--- config.mk ---
export PLATFORM = asap7
export DESIGN_NAME = ofmap_quant_pack_flat
export DESIGN_NICKNAME = d
export VERILOG_FILES = /design/src/rtl/ru_ofmap_pkg.sv /design/src/rtl/ofmap_quant_pack_if.sv /design/src/rtl/syncfifo.sv /design/src/rtl/ofmap_quant_pack.sv /design/src/flat_wrapper.sv
export SDC_FILE = /design/constraint.sdc
export NUM_CORES = 1
export LEC_CHECK = 0
export BUFFER_PORTS_ARGS = -buffer_cell BUFx2_ASAP7_75t_R
export CORE_ASPECT_RATIO = 2
export CORE_MARGIN = 1.2
export CORE_UTILIZATION = 45
export CORNER = BC
export CTS_CLUSTER_SIZE = 20
export DETAILED_ROUTE_END_ITERATION = 10
export PLACE_DENSITY_LB_ADDON = 0.08
export SYNTH_ARGS = -nofsm -noshare
export SYNTH_HDL_FRONTEND = slang
export SYNTH_SLANG_ARGS = --single-unit
--- constraint.sdc ---
# times in ps, capacitances in fF
create_clock -name clk -period 956 [get_ports clk]
set_input_delay 286.8 -clock clk [delete_from_list [all_inputs] [get_ports clk]]
set_output_delay 286.8 -clock clk [all_outputs]
set_load 1 [all_outputs]
--- src/rtl/ru_ofmap_pkg.sv ---
// Shared constants for the output-feature-map quantise/pack block.
// Default widths, saturation bounds for the default activation width,
// and the lane-counter width used by the packer.
package ru_ofmap_pkg;

   localparam int DWIDTH_D = 32;
   localparam int QWIDTH_D = 8;
   localparam int LANES_D  = 4;

   localparam int QMAX = (1 << (QWIDTH_D - 1)) - 1;
   localparam int QMIN = -(1 << (QWIDTH_D - 1));

   localparam int LCW = $clog2(LANES_D);

endpackage

--- src/rtl/ofmap_quant_pack_if.sv ---
// Stream bundle for ofmap_quant_pack.
// Input side: in_valid/in_data/flush (no backpressure).
// Output side: out_valid/out_ready/out_data/out_strb (valid/ready).
// master = producer of inputs / consumer of words (testbench side),
// slave  = the quantise/pack block.
interface ofmap_quant_pack_if
   import ru_ofmap_pkg::*;
#(
   parameter int DWIDTH = DWIDTH_D,
   parameter int QWIDTH = QWIDTH_D,
   parameter int LANES  = LANES_D
) ();

   logic                      in_valid;
   logic [DWIDTH-1:0]         in_data;
   logic                      flush;
   logic                      out_valid;
   logic                      out_ready;
   logic [LANES*QWIDTH-1:0]   out_data;
   logic [LANES-1:0]          out_strb;

   modport master (
      output in_valid, in_data, flush, out_ready,
      input  out_valid, out_data, out_strb
   );

   modport slave (
      input  in_valid, in_data, flush, out_ready,
      output out_valid, out_data, out_strb
   );

endinterface

--- src/rtl/syncfifo.sv ---
// Synchronous FIFO, depth 2^AWIDTH, combinational read of the head entry.
// Ports: wr_en_i/wr_data_i/full_o (write), rd_en_i/rd_data_o/empty_o (read).
// A write while full is accepted only when a read happens on the same cycle.
module syncfifo #(
   parameter int DWIDTH = 36,
   parameter int AWIDTH = 2
) (
   input  logic              clk,
   input  logic              rst,
   input  logic              wr_en_i,
   input  logic [DWIDTH-1:0] wr_data_i,
   output logic              full_o,
   input  logic              rd_en_i,
   output logic [DWIDTH-1:0] rd_data_o,
   output logic              empty_o
);

   localparam int DEPTH = 1 << AWIDTH;

   logic [AWIDTH-1:0] wptr_q;
   logic [AWIDTH-1:0] rptr_q;
   logic [AWIDTH:0]   cnt_q;
   logic [DWIDTH-1:0] mem_q [DEPTH];
   logic              wr_ok;
   logic              rd_ok;

   assign full_o    = (cnt_q == (AWIDTH+1)'(DEPTH));
   assign empty_o   = (cnt_q == '0);
   assign rd_ok     = rd_en_i && !empty_o;
   assign wr_ok     = wr_en_i && (!full_o || rd_ok);
   assign rd_data_o = mem_q[rptr_q];

   always_ff @(posedge clk or posedge rst) begin
      if (rst) begin
         wptr_q <= '0;
         rptr_q <= '0;
         cnt_q  <= '0;
      end else begin
         if (wr_ok) wptr_q <= wptr_q + 1'b1;
         if (rd_ok) rptr_q <= rptr_q + 1'b1;
         cnt_q <= cnt_q + (AWIDTH+1)'(wr_ok) - (AWIDTH+1)'(rd_ok);
      end
   end

   always_ff @(posedge clk) begin
      if (wr_ok) mem_q[wptr_q] <= wr_data_i;
   end

endmodule

--- src/rtl/ofmap_quant_pack.sv ---
// Requantises psum results (bias, ReLU, rounding shift, saturate) and packs
// LANES activations per word into an output FIFO.
// Ports: clk, rst (async high); s_if (stream bundle, slave side);
// cfg_bias_i/cfg_shift_i/cfg_relu_i (static while busy); busy_o; err_ovf_o.
module ofmap_quant_pack
   import ru_ofmap_pkg::*;
#(
   parameter int DWIDTH  = DWIDTH_D,
   parameter int QWIDTH  = QWIDTH_D,
   parameter int LANES   = LANES_D,
   parameter int FAWIDTH = 2
) (
   input  logic              clk,
   input  logic              rst,
   ofmap_quant_pack_if.slave s_if,
   input  logic [DWIDTH-1:0] cfg_bias_i,
   input  logic [4:0]        cfg_shift_i,
   input  logic              cfg_relu_i,
   output logic              busy_o,
   output logic              err_ovf_o
);

   localparam int XW = DWIDTH + 2;
   localparam int WW = LANES * QWIDTH;
   localparam int FW = LANES * (QWIDTH + 1);
   localparam int LW = (LANES == LANES_D) ? LCW : $clog2(LANES);
   localparam int HI = (QWIDTH == QWIDTH_D) ? QMAX
                                            : (1 << (QWIDTH - 1)) - 1;
   localparam int LO = (QWIDTH == QWIDTH_D) ? QMIN
                                            : -(1 << (QWIDTH - 1));
   localparam logic signed [XW-1:0] HI_S = XW'(HI);
   localparam logic signed [XW-1:0] LO_S = XW'(LO);

   // stage 1: bias add
   logic              s1_valid_q;
   logic              s1_flush_q;
   logic [DWIDTH:0]   s1_sum_q;

   always_ff @(posedge clk or posedge rst) begin
      if (rst) begin
         s1_valid_q <= 1'b0;
         s1_flush_q <= 1'b0;
         s1_sum_q   <= '0;
      end else begin
         s1_valid_q <= s_if.in_valid;
         s1_flush_q <= s_if.flush;
         if (s_if.in_valid)
            s1_sum_q <= {s_if.in_data[DWIDTH-1], s_if.in_data}
                      + {cfg_bias_i[DWIDTH-1], cfg_bias_i};
      end
   end

   // stage 2: relu, rounding shift, saturate
   logic signed [XW-1:0] x_d;
   logic signed [XW-1:0] rnd_d;
   logic signed [XW-1:0] r_d;
   logic [QWIDTH-1:0]    q_d;

   always_comb begin
      x_d = {s1_sum_q[DWIDTH], s1_sum_q};
      if (cfg_relu_i && x_d[XW-1]) x_d = '0;
      // (1 << shift) >> 1 gives 2^(shift-1), and 0 when shift is 0
      rnd_d = (XW'(1) << cfg_shift_i) >> 1;
      r_d   = (x_d + rnd_d) >>> cfg_shift_i;
      if (r_d > HI_S)      q_d = HI_S[QWIDTH-1:0];
      else if (r_d < LO_S) q_d = LO_S[QWIDTH-1:0];
      else                 q_d = r_d[QWIDTH-1:0];
   end

   logic              s2_valid_q;
   logic              s2_flush_q;
   logic [QWIDTH-1:0] s2_q;

   always_ff @(posedge clk or posedge rst) begin
      if (rst) begin
         s2_valid_q <= 1'b0;
         s2_flush_q <= 1'b0;
         s2_q       <= '0;
      end else begin
         s2_valid_q <= s1_valid_q;
         s2_flush_q <= s1_flush_q;
         if (s1_valid_q) s2_q <= q_d;
      end
   end

   // stage 3: lane packer
   logic [LW-1:0]    lane_q;
   logic [WW-1:0]    word_q;
   logic             push_q;
   logic [FW-1:0]    push_word_q;
   logic [WW-1:0]    word_d;
   logic [LW:0]      fill_d;
   logic [LANES-1:0] strb_d;
   logic             push_d;

   always_comb begin
      word_d = word_q;
      if (s2_valid_q)
         word_d[int'(lane_q)*QWIDTH +: QWIDTH] = s2_q;
      // lanes occupied once this cycle's element (if any) is placed
      fill_d = {1'b0, lane_q} + (LW+1)'(s2_valid_q);
      strb_d = '0;
      for (int i = 0; i < LANES; i++)
         strb_d[i] = ((LW+1)'(i) < fill_d);
      push_d = (s2_valid_q && (lane_q == LW'(LANES - 1)))
            || (s2_flush_q && (fill_d != '0));
   end

   always_ff @(posedge clk or posedge rst) begin
      if (rst) begin
         lane_q      <= '0;
         word_q      <= '0;
         push_q      <= 1'b0;
         push_word_q <= '0;
      end else begin
         push_q <= push_d;
         if (push_d) begin
            push_word_q <= {strb_d, word_d};
            word_q      <= '0;
            lane_q      <= '0;
         end else begin
            word_q <= word_d;
            if (s2_valid_q) lane_q <= lane_q + 1'b1;
         end
      end
   end

   // output buffer
   logic          fifo_full;
   logic          fifo_empty;
   logic          pop;
   logic [FW-1:0] fifo_rd;
   logic          err_ovf_q;

   assign pop = s_if.out_ready && !fifo_empty;

   syncfifo #(
      .DWIDTH (FW),
      .AWIDTH (FAWIDTH)
   ) u_fifo (
      .clk       (clk),
      .rst       (rst),
      .wr_en_i   (push_q),
      .wr_data_i (push_word_q),
      .full_o    (fifo_full),
      .rd_en_i   (pop),
      .rd_data_o (fifo_rd),
      .empty_o   (fifo_empty)
   );

   always_ff @(posedge clk or posedge rst) begin
      if (rst) begin
         err_ovf_q <= 1'b0;
      end else if (push_q && fifo_full && !pop) begin
         err_ovf_q <= 1'b1;
      end
   end

   // FIFO storage is not reset, so mask the head entry while empty
   assign s_if.out_valid = !fifo_empty;
   assign s_if.out_data  = fifo_empty ? '0 : fifo_rd[WW-1:0];
   assign s_if.out_strb  = fifo_empty ? '0 : fifo_rd[FW-1 -: LANES];

   assign err_ovf_o = err_ovf_q;
   // push_q counts as packer-held data between the lane wrap and the write
   assign busy_o = s1_valid_q || s2_valid_q || (lane_q != '0)
                || push_q || !fifo_empty;

endmodule
--- src/flat_wrapper.sv ---
// flat-port wrapper written by rule: the top's interface ports become plain ports
module ofmap_quant_pack_flat import ru_ofmap_pkg::*;
#(
   parameter int DWIDTH  = DWIDTH_D,
   parameter int QWIDTH  = QWIDTH_D,
   parameter int LANES   = LANES_D,
   parameter int FAWIDTH = 2
)
  (clk, rst, cfg_bias_i, cfg_shift_i, cfg_relu_i, busy_o, err_ovf_o, s_if_in_valid, s_if_in_data, s_if_flush, s_if_out_ready, s_if_out_valid, s_if_out_data, s_if_out_strb);
  ofmap_quant_pack_if #(.DWIDTH(DWIDTH), .QWIDTH(QWIDTH), .LANES(LANES)) s_if_i ();
  input  logic clk;
  input  logic rst;
  input  logic [DWIDTH-1:0] cfg_bias_i;
  input  logic [4:0] cfg_shift_i;
  input  logic cfg_relu_i;
  output logic busy_o;
  output logic err_ovf_o;
  input wire logic [$bits(s_if_i.in_valid)-1:0] s_if_in_valid;
  input wire logic [$bits(s_if_i.in_data)-1:0] s_if_in_data;
  input wire logic [$bits(s_if_i.flush)-1:0] s_if_flush;
  input wire logic [$bits(s_if_i.out_ready)-1:0] s_if_out_ready;
  output wire logic [$bits(s_if_i.out_valid)-1:0] s_if_out_valid;
  output wire logic [$bits(s_if_i.out_data)-1:0] s_if_out_data;
  output wire logic [$bits(s_if_i.out_strb)-1:0] s_if_out_strb;
  assign s_if_i.in_valid = s_if_in_valid;
  assign s_if_i.in_data = s_if_in_data;
  assign s_if_i.flush = s_if_flush;
  assign s_if_i.out_ready = s_if_out_ready;
  assign s_if_out_valid = s_if_i.out_valid;
  assign s_if_out_data = s_if_i.out_data;
  assign s_if_out_strb = s_if_i.out_strb;
  ofmap_quant_pack #(.DWIDTH(DWIDTH), .QWIDTH(QWIDTH), .LANES(LANES), .FAWIDTH(FAWIDTH)) u_core (.clk(clk), .rst(rst), .s_if(s_if_i), .cfg_bias_i(cfg_bias_i), .cfg_shift_i(cfg_shift_i), .cfg_relu_i(cfg_relu_i), .busy_o(busy_o), .err_ovf_o(err_ovf_o));
endmodule
==> impl_metrics.env, run 1 <==
export IMPL_status="finished clean"
export IMPL_critical_path_class="input pin to flip-flop"
export IMPL_cts_setup_buffers=0
export IMPL_synth_top_cells_by_area="DFFASRHQNx1 15%, DFFHQNx1 13%, OA21x2 6.3%"
export IMPL_cts_root_buf="BUFx8"
export IMPL_overflow=0
export IMPL_netlist_instances=2608
export IMPL_synth_top_area_cell="DFFASRHQNx1"
export IMPL_pwr_density_cell_nw_per_um2=6640
export IMPL_ys_types=55
export IMPL_rows=139
export IMPL_finalClockSkew_ps=6.781
export IMPL_gp_congestion=0.7067
export IMPL_synth_comb_area_leader="compound AO/OA/AOI/OAI gates"
export IMPL_numClockSinks=268
export IMPL_start_kind="input pin"
export IMPL_tns_ps=0
export IMPL_synthToLayoutAreaGrowth_pct=4.896
export IMPL_yosysWarnings=1
export IMPL_period_needed_ps=816.1
export IMPL_drive_gt1_frac=0.3590
export IMPL_multi_input_comb_area_um2=210.2
export IMPL_die_w_um=21.36
export IMPL_grt_pass1_vias=23150
export IMPL_ant_nets=0
export IMPL_cts_resized=0
export IMPL_ios=114
export IMPL_syn_avg_cell_area_um2=0.1240
export IMPL_async_flop_share=0.4627
export IMPL_tritoncts="done"
export IMPL_clk_pin_slew_ps=12
export IMPL_ys_seq_area_frac=0.2752
export IMPL_dr_pass1_iters=4
export IMPL_grt_use_total=0.1249
export IMPL_dpl_hpwl_mm=7.242
export IMPL_port_buffers=113
export IMPL_ctsHtreeMaxLevel=1
export IMPL_slew_headroom=0.1564
export IMPL_hold_viol=0
export IMPL_synth_common_cells="221 x NAND2x1, 199 x OA21x2, 183 x AO21x1, 179 x BUFx2, 176 x INVx1"
export IMPL_regArea_um2=89.00
export IMPL_drv_cap=0
export IMPL_synth_adder_area_share=0.01474
export IMPL_yosys_area_share_simple=0.2609
export IMPL_synth_compound_gate_area_share=0.3217
export IMPL_rsz0062_at_grt="no"
export IMPL_fmax_mhz=1225
export IMPL_post_synth_top_count_cell="NAND2x1"
export IMPL_p_total_mw=2.253
export IMPL_drc=0
export IMPL_dr_total_vias=24830
export IMPL_holdPathStages=1
export IMPL_synth_area_um2=323.4
export IMPL_grt_pass1_wl_mm=13.38
export IMPL_ctsHoldBuffers=0
export IMPL_coreArea_um2=709.3
export IMPL_numCtsBuffers=17
export IMPL_setup_violations=0
export IMPL_peakVddDrop_mv=2.398
export IMPL_slew_viol_final=0
export IMPL_clkLatencyLatePin_ps=67
export IMPL_cp_max_fo=33
export IMPL_hp_class="flip-flop to flip-flop"
export IMPL_worst_pin_slew_ps=270.0
export IMPL_finalCritPeriodShare=0.8537
export IMPL_p_leak_nw=203.3
export IMPL_synth_xor_area_frac=0.05261
export IMPL_cp_end_kind="flip-flop"
export IMPL_nFillCells=3738
export IMPL_grt_max_degree=93
export IMPL_cp_required_ps=1015
export IMPL_ys_flop_type="DFFHQNx1"
export IMPL_reg2reg_depth=18
export IMPL_cts_buffer_depth=3
export IMPL_dieHeight_um=40.31
export IMPL_dieArea_um2=860.9
export IMPL_ys_ff_latch=268
export IMPL_yosysTopAreaCellShare=0.1453
export IMPL_fin_nets=2778
export IMPL_wl_per_cell_um=3.089
export IMPL_diodes=0
export IMPL_arrival_ps=875
export IMPL_viasPerCell=8.323
export IMPL_drtIter0Drc=475
export IMPL_initial_utilization=0.4560
export IMPL_wl_mm=9.214
-- report_power, final --
group	total (mW)	switching, mW	internal [mW]
sequential	0.792	0.138	0.653
combinational	1.12	0.536	0.583
clock	0.342	0.150	0.192
-- path summary, 6_finish.rpt --
path                                     startpoint                      to  slack (ps)
worst min register to register    u_core.s1_flush_q       u_core.s2_flush_q          29
worst min-delay path              u_core.s1_flush_q       u_core.s2_flush_q          29
min in group asynchronous                       rst  u_core.u_fifo.cnt_q[0]         248
worst max register to register  u_core.s1_sum_q[32]          u_core.s2_q[4]         259
worst max-delay path                 cfg_shift_i[0]          u_core.s2_q[4]         140
max in group asynchronous                       rst       u_core.word_q[11]         582
-- cells in the final DEF, fill, tap and decap left out, drive strengths merged, types with 11 or more instances in the layout --
cell	instances
AOI211	20
AO32	20
AOI21	159
MAJ	27
OA211	140
AND3	134
OR4	48
AND2	173
XNOR2	79
DFFASRHQN	124
OR3	86
AO21	183
BUF	177
AO211	12
DFFHQN	144
AND4	31
NOR2	112
OAI21	49
AO22	15
TIEHI	124
OA21	199
AO221	29
INV	182
AO31	11
OR2	72
OR5	19
XOR2	27
NAND2	222
-- per-layer routing --
metal,vias to the layer above,wire (um),GRT usage
M1,9285,-,-
M2,13830,2482,0.1942
M3,1356,5341,0.3121
M4,354,496,0.01458
M5,0,894,0.07753
M6,0,0,0
M7,-,0,0
-- critical path, cell delays in order --
cell      delay (ps)
BUFx2             34
INVx2             56
BUFx3             39
AND5x1            33
XNOR2x2           27
AND2x2            18
AO21x1            17
AO31x2            28
AND2x2            28
NAND3x1           32
AOI211x1          23
OR4x1             36
OR4x1             28
OA211x2           29
AO22x1            21
OR5x1             32
OR5x1             32
OA21x2            23
AO32x1            25
-- final cells by class --
class,count,area share
flip-flops and latches,268,0.2623
well taps,278,0.02390
multi-input cells,1954,0.6196
repair buffers,150,0.03468
inverters,182,0.02390
clock buffers,27,0.01955
tie cells,124,0.01599
-- logic make-up (layout without fill, tap and decap cells) --
family | after synthesis | count (layout)
AO/OA/AOI/OAI | 893 | 893
XOR/XNOR | 106 | 106
adder cells (fa/ha/maj) | 33 | 33
buffers and inverters | 385 | 359
flip-flops | 268 | 268
other | 1 | 124
AND/OR/NAND/NOR | 922 | 922
-- registers in the layout, summed over array words and instances, names as in the netlist, 2 cells and up --
register,count
u_core.lane_q,2
u_core.push_word_q,36
u_core.s1_sum_q,33
u_core.s2_q,8
u_core.u_fifo.cnt_q,3
u_core.u_fifo.mem_q,144
u_core.u_fifo.rptr_q,2
u_core.u_fifo.wptr_q,2
u_core.word_q,32
-- through the flow --
step                      setup slack [ps]  hold slack (ps)  std cells    util  instance area (um^2)
final                                139.9            28.69       2983  0.4783                 339.2
after floorplan                      156.1            30.83       2731       -                 328.8
after CTS                            160.7            28.17       2983  0.4783                 339.2
after global placement               98.01            31.26       2956  0.4689                 332.6
after detailed placement             92.50            31.65       2956  0.4689                 332.6
after global routing                 138.6            29.65       2983  0.4783                 339.2
(Power assumes the default switching activity.)
==> run 2: changes to the inputs <==
Settings changed: PLACE_DENSITY_LB_ADDON 0.08 to 0.2.
==> impl_metrics.env, run 2 (synthesis results as in run 1) <==
export IMPL_reg2reg_slack_ps=268
export IMPL_slew_viol_final=0
export IMPL_critPathTopFamily="compound AO/OA/AOI/OAI gates"
export IMPL_finalClockSkew_ps=6.469
export IMPL_cts_buffer_depth=3
export IMPL_drtIter0Drc=523
export IMPL_synthToLayoutAreaGrowth_pct=4.833
export IMPL_status="finished clean"
export IMPL_crit_buf_inv=2
export IMPL_reg2reg_depth=17
export IMPL_cp_common_cell="OA211x2"
export IMPL_reg2reg_to="u_core.s2_q[4]"
export IMPL_ctsHtreeMaxLevel=1
export IMPL_ctsHoldBuffers=0
export IMPL_p_leak_nw=203.1
export IMPL_peakVddDrop_mv=2.785
export IMPL_critical_path_class="input pin to flip-flop"
export IMPL_holdPathStages=1
export IMPL_cp_end_kind="flip-flop"
export IMPL_crit_end="u_core.s2_q[4]"
export IMPL_hold_viol=0
export IMPL_dieHeight_um=40.31
export IMPL_tns_ps=0
export IMPL_numCtsBuffers=17
export IMPL_worst_pin_slew_ps=301.4
export IMPL_ant_nets=0
export IMPL_initial_utilization=0.4560
export IMPL_cts_resized=0
export IMPL_overflow=0
export IMPL_gp_congestion=0.6908
export IMPL_fin_nets=2777
export IMPL_clkLatencyLatePin_ps=67
export IMPL_cts_root_buf="BUFx8"
export IMPL_grt_max_degree=106
export IMPL_slew_headroom=0.05815
export IMPL_numClockSinks=268
export IMPL_coreArea_um2=709.3
export IMPL_cpPeakStageDelay_ps=55
export IMPL_drc=0
export IMPL_arrival_ps=863
export IMPL_dr_total_vias=24880
export IMPL_drv_cap=0
export IMPL_cp_max_fo=54
export IMPL_dieArea_um2=860.9
export IMPL_worst_slack_ps=151.5
export IMPL_wl_mm=8.812
export IMPL_wl_per_cell_um=2.955
export IMPL_ios=114
export IMPL_cts_setup_buffers=0
export IMPL_cp_required_ps=1014
export IMPL_finalCritPeriodShare=0.8415
export IMPL_fmax_mhz=1243
export IMPL_start_kind="input pin"
export IMPL_tritoncts="done"
export IMPL_port_buffers=113
export IMPL_cp_num_cells=19
export IMPL_path_cells="BUFx2 > BUFx6f > NAND3x2 > AO221x1 > OAI21x1 > OA211x2 > OA21x2 > OA211x2 > OR2x2 > AOI211x1 > AOI211x1 > OR4x1 > OR4x1 > OA211x2 > AO22x1 > OR5x1 > OR5x1 > OA21x2 > AO32x1"
export IMPL_viasPerCell=8.344
export IMPL_rows=139
export IMPL_grt_pass1_wl_mm=13.01
export IMPL_largest_reg_flops=144
export IMPL_hold_start="u_core.s1_flush_q"
export IMPL_layout_common_cells="221 x NAND2x1, 199 x OA21x2, 183 x AO21x1"
export IMPL_final_common_cell="NAND2x1"
export IMPL_period_needed_ps=804.5
export IMPL_pwr_density_cell_nw_per_um2=6658
export IMPL_setup_violations=0
export IMPL_dr_pass1_iters=6
export IMPL_crit_path_start="cfg_shift_i[0]"
export IMPL_die_w_um=21.36
export IMPL_diodes=0
export IMPL_hp_class="flip-flop to flip-flop"
export IMPL_grt_pass1_vias=23280
export IMPL_grt_use_total=0.1198
export IMPL_top_register="u_core.u_fifo.mem_q"
export IMPL_place_ws_ps=105.1
export IMPL_rsz0062_at_grt="no"
export IMPL_drive_gt1_frac=0.3587
export IMPL_dpl_hpwl_mm=6.907
export IMPL_clk_pin_slew_ps=13
export IMPL_cp_slowest_cell="NAND3x2"
export IMPL_r2r_start="u_core.s1_sum_q[32]"
export IMPL_reg_top3="u_core.u_fifo.mem_q: 144 flops, u_core.push_word_q: 36 flops, u_core.s1_sum_q: 33 flops"
-- run 2: cell count changes in the layout (fill, tap and decap cells not counted) --
cell	before	now
BUFx3	32	33
BUFx6f	5	3
-- run 2: cell type report --
cell class                 count  area (um^2)
fill                        3755        370.3
multi-input combinational   1954        210.2
sequential                   268        89.00
timing repair buffer         149        11.56
inverter                     182        8.106
tap                          278        8.106
clock buffer                  27        6.634
tie                          124        5.424
-- run 2: how the worst min path moves through the flow --
stage	slack, ps	end
4_1_cts	31	u_core.s2_flush_q
3_5_place_dp	31	u_core.s2_flush_q
6_report	31	u_core.s2_flush_q
5_1_grt	32	u_core.s2_flush_q
2_1_floorplan	31	u_core.s2_flush_q
3_3_place_gp	31	u_core.s2_flush_q
-- run 2: worst register-to-register path: cells and delay by family (launching register included) --
family | cells | stage delay [ps]
compound gates | 9 | 224
buf+inv | 1 | 65
flops | 1 | 83
simple gates | 7 | 309
-- run 2: metrics by stage --
| stage | instances | utilization | instance area, um^2 | power, mW | hold WS (ps) |
|---|---|---|---|---|---|
| CTS | 2982 | 0.4780 | 339.0 | 2.258 | 31.31 |
| global placement | 2955 | 0.4686 | 332.4 | 1.904 | 31.37 |
| floorplan | 2731 | - | 328.8 | 1.736 | 30.83 |
| global route | 2982 | 0.4780 | 339.0 | 2.330 | 32.04 |
| detailed placement | 2955 | 0.4686 | 332.4 | 1.921 | 31.30 |
| finish | 2982 | 0.4780 | 339.0 | 2.257 | 31.21 |
-- run 2: layer usage --
metal,vias to the layer above,GRT usage,routed length (um)
M1,9281,-,-
M5,9,0.06827,787
M7,-,0.005926,50
M3,1534,0.2947,5047
M2,13690,0.1933,2375
M6,8,0.0001441,2
M4,363,0.01414,549
-- run 2: where the power goes --
group | switching, mW | total, mW | leakage (nW) | internal (mW)
clock network | 0.149 | 0.341 | 6.47 | 0.192
logic | 0.536 | 1.12 | 161 | 0.587
registers | 0.140 | 0.793 | 35.2 | 0.653
